$ cat src/rtl/deserializer_if.sv
// Output word stream of the deserializer.
//   data  : word at the FIFO head (27 bits)
//   valid : a word is available
//   ready : consumer accepts data when valid && ready on a clock edge
// master = producer (deserializer), slave = consumer.
interface deserializer_if;
   logic [26:0] data;
   logic        valid;
   logic        ready;

   modport master (output data, output valid, input ready);
   modport slave  (input data, input valid, output ready);
endinterface

$ cat src/rtl/deserializer.sv
// Serial-to-parallel receiver for 27-bit MSB-first frames with an output FIFO.
// A frame starts when frame_start is high; that cycle's ser_in is bit 26.
// Completed words go into a FIFO drained through the word_bus handshake.
// The block also tracks aborted frames, test-pattern mismatches and dropped words.
//
// Ports:
//   clk_out         serial bit clock, all registers on its rising edge
//   rst_n           asynchronous active-low reset
//   ser_in          serial data, MSB first
//   frame_start     marks bit 26 of a frame
//   check_pattern   compare each completed word against 27'h4AACC0F
//   clear_cnt       synchronous clear of abort_cnt, pattern_err_cnt, overflow
//   word_bus        data/valid/ready output stream (master side)
//   fifo_count      number of words held
//   overflow        sticky: a completed word was dropped
//   abort_cnt       saturating count of aborted frames
//   pattern_err_cnt saturating count of pattern mismatches
//
// state | meaning
// IDLE  | waiting for frame_start
// SHIFT | receiving bits 25..0 of the current frame
module deserializer #(
   parameter int FIFO_DEPTH = 4
) (
   input  logic                          clk_out,
   input  logic                          rst_n,
   input  logic                          ser_in,
   input  logic                          frame_start,
   input  logic                          check_pattern,
   input  logic                          clear_cnt,
   deserializer_if.master                word_bus,
   output logic [$clog2(FIFO_DEPTH):0]   fifo_count,
   output logic                          overflow,
   output logic [7:0]                    abort_cnt,
   output logic [7:0]                    pattern_err_cnt
);

   localparam int AW = $clog2(FIFO_DEPTH);
   localparam int CW = AW + 1;
   localparam logic [CW-1:0] FULL_CNT = CW'(FIFO_DEPTH);
   localparam logic [26:0]   TEST_PATTERN = 27'h4AACC0F;

   typedef enum logic {IDLE, SHIFT} state_t;

   state_t        state;
   logic [4:0]    bit_cnt;
   logic [26:0]   shreg;

   logic [26:0]   mem [FIFO_DEPTH];
   logic [AW-1:0] rd_ptr;
   logic [AW-1:0] wr_ptr;
   logic [CW-1:0] count;

   logic [26:0]   word_next;
   logic          word_done;
   logic          aborting;
   logic          not_empty;
   logic          full;
   logic          pop;
   logic          wr_en;
   logic          pattern_bad;

   assign word_next   = {shreg[25:0], ser_in};
   // frame_start wins over completion, even on the 27th bit
   assign word_done   = (state == SHIFT) && !frame_start && (bit_cnt == 5'd26);
   assign aborting    = (state == SHIFT) && frame_start;
   assign not_empty   = (count != '0);
   assign full        = (count == FULL_CNT);
   assign pop         = not_empty && word_bus.ready;
   // a simultaneous pop frees the slot the push needs
   assign wr_en       = word_done && (!full || pop);
   assign pattern_bad = word_done && check_pattern && (word_next != TEST_PATTERN);

   assign word_bus.valid = not_empty;
   assign word_bus.data  = not_empty ? mem[rd_ptr] : '0;
   assign fifo_count     = count;

   always_ff @(posedge clk_out or negedge rst_n) begin
      if (!rst_n) begin
         state   <= IDLE;
         bit_cnt <= '0;
         shreg   <= '0;
      end else begin
         case (state)
            IDLE: begin
               if (frame_start) begin
                  shreg   <= {26'd0, ser_in};
                  bit_cnt <= 5'd1;
                  state   <= SHIFT;
               end
            end
            SHIFT: begin
               if (frame_start) begin
                  shreg   <= {26'd0, ser_in};
                  bit_cnt <= 5'd1;
               end else if (bit_cnt == 5'd26) begin
                  shreg   <= word_next;
                  bit_cnt <= '0;
                  state   <= IDLE;
               end else begin
                  shreg   <= word_next;
                  bit_cnt <= bit_cnt + 5'd1;
               end
            end
            default: state <= IDLE;
         endcase
      end
   end

   always_ff @(posedge clk_out) begin
      if (wr_en) mem[wr_ptr] <= word_next;
   end

   always_ff @(posedge clk_out or negedge rst_n) begin
      if (!rst_n) begin
         rd_ptr <= '0;
         wr_ptr <= '0;
         count  <= '0;
      end else begin
         if (wr_en) wr_ptr <= wr_ptr + AW'(1);
         if (pop)   rd_ptr <= rd_ptr + AW'(1);
         case ({wr_en, pop})
            2'b10:   count <= count + CW'(1);
            2'b01:   count <= count - CW'(1);
            default: count <= count;
         endcase
      end
   end

   always_ff @(posedge clk_out or negedge rst_n) begin
      if (!rst_n) begin
         overflow        <= 1'b0;
         abort_cnt       <= '0;
         pattern_err_cnt <= '0;
      end else if (clear_cnt) begin
         overflow        <= 1'b0;
         abort_cnt       <= '0;
         pattern_err_cnt <= '0;
      end else begin
         if (word_done && !wr_en) overflow <= 1'b1;
         if (aborting && abort_cnt != 8'hFF) abort_cnt <= abort_cnt + 8'd1;
         if (pattern_bad && pattern_err_cnt != 8'hFF)
            pattern_err_cnt <= pattern_err_cnt + 8'd1;
      end
   end

endmodule

$ cat src/flat_wrapper.sv
// flat-port wrapper written by rule: the top's interface ports become plain ports
module deserializer_flat 
#(
   parameter int FIFO_DEPTH = 4
)
  (clk_out, rst_n, ser_in, frame_start, check_pattern, clear_cnt, fifo_count, overflow, abort_cnt, pattern_err_cnt, word_bus_data, word_bus_valid, word_bus_ready);
  deserializer_if word_bus_i ();
  input  logic clk_out;
  input  logic rst_n;
  input  logic ser_in;
  input  logic frame_start;
  input  logic check_pattern;
  input  logic clear_cnt;
  output logic [$clog2(FIFO_DEPTH):0] fifo_count;
  output logic overflow;
  output logic [7:0] abort_cnt;
  output logic [7:0] pattern_err_cnt;
  output wire logic [$bits(word_bus_i.data)-1:0] word_bus_data;
  output wire logic [$bits(word_bus_i.valid)-1:0] word_bus_valid;
  input wire logic [$bits(word_bus_i.ready)-1:0] word_bus_ready;
  assign word_bus_data = word_bus_i.data;
  assign word_bus_valid = word_bus_i.valid;
  assign word_bus_i.ready = word_bus_ready;
  deserializer #(.FIFO_DEPTH(FIFO_DEPTH)) u_core (.clk_out(clk_out), .rst_n(rst_n), .ser_in(ser_in), .frame_start(frame_start), .check_pattern(check_pattern), .clear_cnt(clear_cnt), .word_bus(word_bus_i), .fifo_count(fifo_count), .overflow(overflow), .abort_cnt(abort_cnt), .pattern_err_cnt(pattern_err_cnt));
endmodule
$ cat config.mk
export PLATFORM = asap7
export DESIGN_NAME = deserializer_flat
export DESIGN_NICKNAME = d
export VERILOG_FILES = /design/src/rtl/deserializer_if.sv /design/src/rtl/deserializer.sv /design/src/flat_wrapper.sv
export SDC_FILE = /design/constraint.sdc
export NUM_CORES = 1
export LEC_CHECK = 0
export BUFFER_PORTS_ARGS = -buffer_cell BUFx2_ASAP7_75t_R
export CAP_MARGIN = 20
export CORE_UTILIZATION = 35
export CORNER = BC
export DETAILED_ROUTE_END_ITERATION = 8
export MAX_ROUTING_LAYER = M5
export PLACE_DENSITY_LB_ADDON = 0.1
export SETUP_SLACK_MARGIN = 5.0
export SYNTH_ARGS = -nofsm -noshare
export SYNTH_HDL_FRONTEND = slang
export SYNTH_SLANG_ARGS = --single-unit
export TNS_END_PERCENT = 30
$ cat constraint.sdc
# times in ps, capacitances in fF
create_clock -name clk_out -period 250 [get_ports clk_out]
set_input_delay 25 -clock clk_out [delete_from_list [all_inputs] [get_ports clk_out]]
set_output_delay 25 -clock clk_out [all_outputs]
set_load 1 [all_outputs]
==> results of run 1 <==
==> cells in the final DEF, fill, tap and decap left out, types with 2 or more instances in the layout <==
cell type and count:
AND2x2 60, AND3x1 18, AND4x1 4, AO21x1 17
AOI211x1 2, AOI21x1 56, BUFx10 19, BUFx16f 3
BUFx2 64, BUFx24 3, BUFx3 40, BUFx4f 4
BUFx6f 12, DFFASRHQNx1 56, DFFHQNx1 108, INVx1 97
INVx2 7, INVx3 5, INVx4 2, INVx5 3
NAND2x1 127, NAND2x2 12, NAND3x1 2, NOR2x1 11
NOR3x1 2, OA211x2 83, OA21x2 88, OAI21x1 5
OR3x1 15, OR4x1 12, OR5x1 3, TIEHIx1 56
XNOR2x2 7
==> synth_stat cells, types with 3 or more instances <==
cell type / n / share of area [%]
AND3x1: 18 / 1.3
XNOR2x2: 7 / 0.95
OR5x1: 3 / 0.30
AND4x1: 4 / 0.35
AO21x1: 17 / 1.3
INVx2: 6 / 0.30
AOI21x1: 56 / 5.5
NAND2x1: 138 / 10
BUFx2: 35 / 2.2
INVx1: 98 / 3.6
OR3x1: 15 / 1.1
AND2x2: 60 / 4.5
OAI21x1: 5 / 0.49
DFFHQNx1: 108 / 27
BUFx4f: 8 / 0.79
BUFx6f: 16 / 2.0
OR4x1: 12 / 1.0
NOR2x1: 11 / 0.82
BUFx3: 10 / 0.74
OA21x2: 88 / 7.6
OA211x2: 83 / 8.2
DFFASRHQNx1: 56 / 18
==> sequential cells by signal, summed over array words and instances, names as in the netlist, 2 cells and up <==
name / cells
u_core.abort_cnt: 8
u_core.bit_cnt: 5
u_core.fifo_count: 3
u_core.mem: 108
u_core.pattern_err_cnt: 8
u_core.rd_ptr: 2
u_core.shreg: 26
u_core.wr_ptr: 2
==> metal layers <==
| metal | share of wire [%] | vias to the layer above | track usage, % |
|---|---|---|---|
| M4 | 4.9 | 37 | 1.84 |
| M2 | 46 | 4464 | 18.8 |
| M3 | 48 | 260 | 14.7 |
| M6 | 0 | 0 | - |
| M1 | - | 3072 | - |
| M7 | 0 | - | - |
| M5 | 1.5 | 0 | 1.55 |
==> critical path: stages, from the launching register on <==
cell	delay [ps]
DFFASRHQNx1	42
BUFx6f	19
BUFx6f	15
BUFx16f	17
NAND2x1	6
OA211x2	26
OA21x2	18
BUFx3	13
==> kinds of logic (layout without fill, tap and decap cells) <==
logic type      after synthesis  in the layout  share of synthesized area, %
flops                       164            164                          44.7
other cells                   1             56                        0.0371
buf+inv                     174            263                          9.68
simple gates                271            271                          21.0
xor+xnor                      7              7                         0.952
compound gates              252            252                          23.6
==> cell type report <==
type	count	area share, %
clock inverter	9	0.557
tie	56	1.80
clock buffer	23	3.54
sequential	164	38.7
multi-input combinational	530	39.9
timing repair buffer	126	9.16
inverter	105	3.48
tap	134	2.87
==> power by group through the flow <==
stage / clock network (mW) / registers, mW / logic [mW]
2_1_floorplan: 0 / 0.916 / 0.652
3_3_place_gp: 0 / 0.920 / 0.884
3_5_place_dp: 0 / 0.919 / 0.884
4_1_cts: 0.985 / 0.889 / 0.988
5_1_grt: 1.02 / 0.889 / 1.13
6_report: 0.972 / 0.889 / 1.08
==> final timing paths <==
kind                             startpoint                   endpoint  slack (ps)  cells past startpoint
min                                  ser_in           u_core.mem[2][0]           6                      4
min in group asynchronous             rst_n           u_core.shreg[10]           7                      4
min reg2reg                u_core.mem[1][2]           u_core.mem[1][2]          36                      1
max                        u_core.rd_ptr[1]           word_bus_data[0]        0.08                      7
max in group asynchronous             rst_n        u_core.abort_cnt[2]         219                      4
max reg2reg                u_core.shreg[19]  u_core.pattern_err_cnt[6]          12                      7
==> through the flow <==
step / worst slack [ps] / hold WS [ps] / total power [mW] / cell area [sq um] / utilization, %
after floorplan: 35.1 / 8.10 / 1.57 / 120 / -
after global placement: 19.1 / 36.2 / 1.80 / 126 / 38.1
after detailed placement: 15.9 / 36.5 / 1.80 / 126 / 38.1
after CTS: -1.04 / 3.13 / 2.86 / 134 / 40.5
after global routing: -9.40 / 2.59 / 3.04 / 136 / 41.1
final: 0.0797 / 6.02 / 2.94 / 136 / 41.1
==> repair_timing <==
action	4_1_cts	5_1_grt
hold buffers	15	0
endpoints found under the hold margin	36	0
resized for setup	5	20
setup endpoints to repair	28	27
setup buffers	3	2
pin swaps	1	13
cloned	4	3
==> results.cfg, run 1 <==
[place]
post-place-cells = 1088
placement.io_buffers = 54
post-dp-hpwl_um = 1530
gp_routability_congestion = 0.601

[floorplanning]
die_height_um = 20.4
core-area_sq_um = 331
num_rows = 67
floorplan.die.width_um = 20.4
initial_utilization_pct = 35.6
io_pins = 55
dieArea_sq_um = 414

[timing]
clock-skew-final_ps = 5.12
max_freq_mhz = 4000
finalSetupViolCount = 0
finalMaxSlewViolations = 0
final-hold-violation-count = 0
tightestPinTransition_ps = 94.4
unrepaired_setup_endpoints_after_global_routing = yes
period_share_pct = 100
max_slew_margin_pct = 70.5
tns_ps = 0
period_minus_slack_ps = 250

[worst_hold_path]
worstHoldPathType = primary input to flip-flop

[logic_synthesis]
postSynthCellCount = 869
netlist-cell-type-count = 34
synthesis.area_sq_um = 118
synthFlopType = DFFHQNx1
yosysWarnings = 1
ys_ff_latch = 164
syn-mean-instance-area_sq_um = 0.136
synth.yosys.seq_area_share_pct = 44.7
synthArstFlopShare_pct = 34.1

[global_route]
first_global_vias = 6945
wire_length_of_the_first_global_routing_pass_um = 3830
grt_util_all_layers_pct = 9.82
grt_start_max_net_pins = 42
grt.overflow.total = 0

[layout]
area_growth_pct = 15.6
seqCellArea_sq_um = 52.7
final_nets = 1007
area_taken_by_multi_input_logic_gates_sq_um = 54.4
total_inserted_antenna_cells = 0
fin_cells = 1147
num-fill-cells = 1676
layout-drive-gt1-share_pct = 41.7

[route]
totalWireLength_um = 2550
drt_drc_violations_left = 0
drt_first_iter_violations = 139
vias = 7833
m3WireLength_um = 1210
m4WireLength_um = 125
drt.antenna.violating_nets = 0
drt-wirelength-per-cell_um = 2.22
route.detailed.vias_per_inst = 6.83
drt-m2-wl_um = 1170
first_pass_iteration_count_of_the_detailed_router = 3

[setup_path]
end_kind = output port
timing.critical_path.from_type = flip-flop
worstSetupPathType = flip-flop to output port
critical_path_at_ps = 225
cp.required_ps = 225
critical_path.max_fanout = 8

[clock_tree]
cts_htree_levels = 4
worstSkewPairLatency_ps = 64
tritoncts.num_buffers = 17
clockRootBuffer = BUFx4
clk_path_buf_depth = 2
clock_tree_from_tritoncts = built
tritoncts_num_sinks = 164
clkSlewWorstSetupHoldPaths_ps = 13

[pwr]
clock_power_share_pct = 33.1
switching_power_uw = 895
static-leakage-power_nw = 92.8
worst_ir_drop_vdd_mv = 7.34
comb_power_share_pct = 36.6
sequentialPowerShare_pct = 30.3
power.switching_fraction_pct = 30.5
p_int_mw = 2.04
power.density_nw_per_um2 = 21600

[outcome]
result_of_the_run = finished, final reports clean

[run]
drv_cap = 0
No activity file was read; power rests on OpenSTA's default activity.
==> inputs of run 2 (changes only) <==
--- a/config.mk
+++ b/config.mk
@@ -16,4 +16,4 @@
 export SYNTH_ARGS = -nofsm -noshare
 export SYNTH_HDL_FRONTEND = slang
 export SYNTH_SLANG_ARGS = --single-unit
-export TNS_END_PERCENT = 30
+export TNS_END_PERCENT = 100
==> constraint.sdc (replaced) <==
# times in ps, capacitances in fF
create_clock -name clk_out -period 290 [get_ports clk_out]
set_input_delay 29 -clock clk_out [delete_from_list [all_inputs] [get_ports clk_out]]
set_output_delay 29 -clock clk_out [all_outputs]
set_load 1 [all_outputs]
==> run 2 against run 1 <==
  * First-iteration DRC count up 38%
  * Clock power fell by 11%
  * Critical path depth decreased by 2
  * Largest cell class unchanged
==> results.cfg, run 2 (synthesized netlist as in run 1, its figures left out) <==
[clock_tree]
tritoncts_num_sinks = 164
clk_path_buf_depth = 2
cts_htree_levels = 4
clock_tree_from_tritoncts = built
tritoncts.num_buffers = 17
clockRootBuffer = BUFx4
clkSlewWorstSetupHoldPaths_ps = 13
worstSkewPairLatency_ps = 63

[pwr]
power.total_mw = 2.36
power.density_nw_per_um2 = 18100
worst_ir_drop_vdd_mv = 4.79
static-leakage-power_nw = 85.7

[route]
vias = 7544
drt.antenna.violating_nets = 0
drt_drc_violations_left = 0
first_pass_iteration_count_of_the_detailed_router = 3
route.detailed.vias_per_inst = 6.80
drt_first_iter_violations = 192
totalWireLength_um = 2410
drt-wirelength-per-cell_um = 2.17

[floorplanning]
initial_utilization_pct = 35.6
num_rows = 67
die_height_um = 20.4
core-area_sq_um = 331
dieArea_sq_um = 414
io_pins = 55
floorplan.die.width_um = 20.4

[timing]
postLayoutSetupSlackWorst_ps = 20.0
max_freq_mhz = 3700
unrepaired_setup_endpoints_after_global_routing = no
tns_ps = 0
hold_slack_ps = 5.77
finalSetupViolCount = 0
period_minus_slack_ps = 270
finalMaxSlewViolations = 0
tightestPinTransition_ps = 91.9
period_share_pct = 93.1
final-hold-violation-count = 0
max_slew_margin_pct = 71.3
clock-skew-final_ps = 4.06

[layout]
total_inserted_antenna_cells = 0
final_nets = 970
layout_commonest_cell = NAND2x1
top_regs = u_core.mem x108, u_core.shreg x26
flip_flop_count_of_the_largest_register_all_copies_and_words_added = 108
layout-drive-gt1-share_pct = 38.2
fin_cells = 1110
area_growth_pct = 10.8
registers.top_by_ff_count = u_core.mem
num-fill-cells = 1708
mostFrequentLayoutCells = 138 x NAND2x1, 108 x DFFHQNx1, 98 x INVx1, 88 x OA21x2, 83 x OA211x2

[global_route]
grt_util_all_layers_pct = 9.32
grt.overflow.total = 0
first_global_vias = 6664
grt_start_max_net_pins = 57
wire_length_of_the_first_global_routing_pass_um = 3650

[place]
dp_slack_ps = 48.4
placement.io_buffers = 54
post-dp-hpwl_um = 1490
post-place-cells = 1063
gp_routability_congestion = 0.554

[setup_path]
cp.required_ps = 261
end_kind = output port
worstSetupPathType = flip-flop to output port
critical_path.max_fanout = 27
critical_path_at_ps = 241
timing.critical_path.from_type = flip-flop

[worst_hold_path]
worstHoldPathType = primary input to flip-flop

[outcome]
result_of_the_run = finished, final reports clean

[run]
drv_cap = 0
==> run 2: changes by cell type in the layout (fill, tap and decap cells not counted), moves of 3 or more <==
| cell | previous run | this run |
|---|---|---|
| BUFx10 | 19 | 16 |
| NAND2x2 | 12 | 1 |
| INVx5 | 3 | 0 |
| BUFx16f | 3 | 0 |
| BUFx2 | 64 | 71 |
| NAND2x1 | 127 | 138 |
| BUFx6f | 12 | 8 |
| BUFx3 | 40 | 13 |
==> run 2: what timing repair did <==
item	in CTS	in global routing
hold buffers	13	1
setup buffers	0	1
setup endpoints to repair	4	4
hold endpoints to repair	39	1
resized for setup	1	0
==> run 2: path summary, 6_finish.rpt <==
path                                            from  depth (start not counted)  slack (ps)                   endpoint
min in group asynchronous                      rst_n                          5           9       u_core.fifo_count[2]
worst min-delay path                     frame_start                          4           6          u_core.bit_cnt[4]
worst min register to register     u_core.mem[1][16]                          1          36          u_core.mem[1][16]
worst max register to register      u_core.shreg[19]                          7          37  u_core.pattern_err_cnt[6]
max in group asynchronous                      rst_n                          5         238            u_core.shreg[1]
worst max-delay path            u_core.fifo_count[2]                          5          20          word_bus_data[22]
==> run 2: metal layers <==
layer  wire length [um]  GRT usage, %  share of wire, %  vias up
M7                    0             -                 0        -
M6                    0             -                 0        0
M5                   43          1.66               1.8        0
M4                  112          1.71               4.6       45
M3                 1130          13.8                47      225
M2                 1130          17.8                47     4276
M1                    -             -                 -     2998
==> run 2: worst max-delay path, stage by stage, from the launching register on <==
cell and delay [ps]:
DFFASRHQNx1 49, INVx1 16, OR3x4 51, BUFx3 27, OA21x2 14, BUFx2 13
==> run 2: where the power goes <==
part	leakage [nW]	switching [mW]	internal (mW)
clock network	5.37	0.338	0.524
logic	59.0	0.345	0.383
registers	21.4	0.0165	0.755
==> run 2: stage by stage <==
stage | utilization (%) | instance area [sq um]
after floorplan | - | 120
after global placement | 37.3 | 124
after detailed placement | 37.3 | 124
after CTS | 39.4 | 130
after global routing | 39.4 | 131
final | 39.4 | 131
==> run 2: final cells by class <==
cell class / count / area (sq um) / area share [%]
Clock buffer: 27 / 5.39 / 4.13
Clock inverter: 5 / 0.379 / 0.290
Inverter: 105 / 4.72 / 3.62
Multi-Input combinational cell: 530 / 53.7 / 41.2
Sequential cell: 164 / 52.7 / 40.4
Tap cell: 134 / 3.91 / 2.99
Tie cell: 56 / 2.45 / 1.88
Timing Repair Buffer: 89 / 7.26 / 5.56
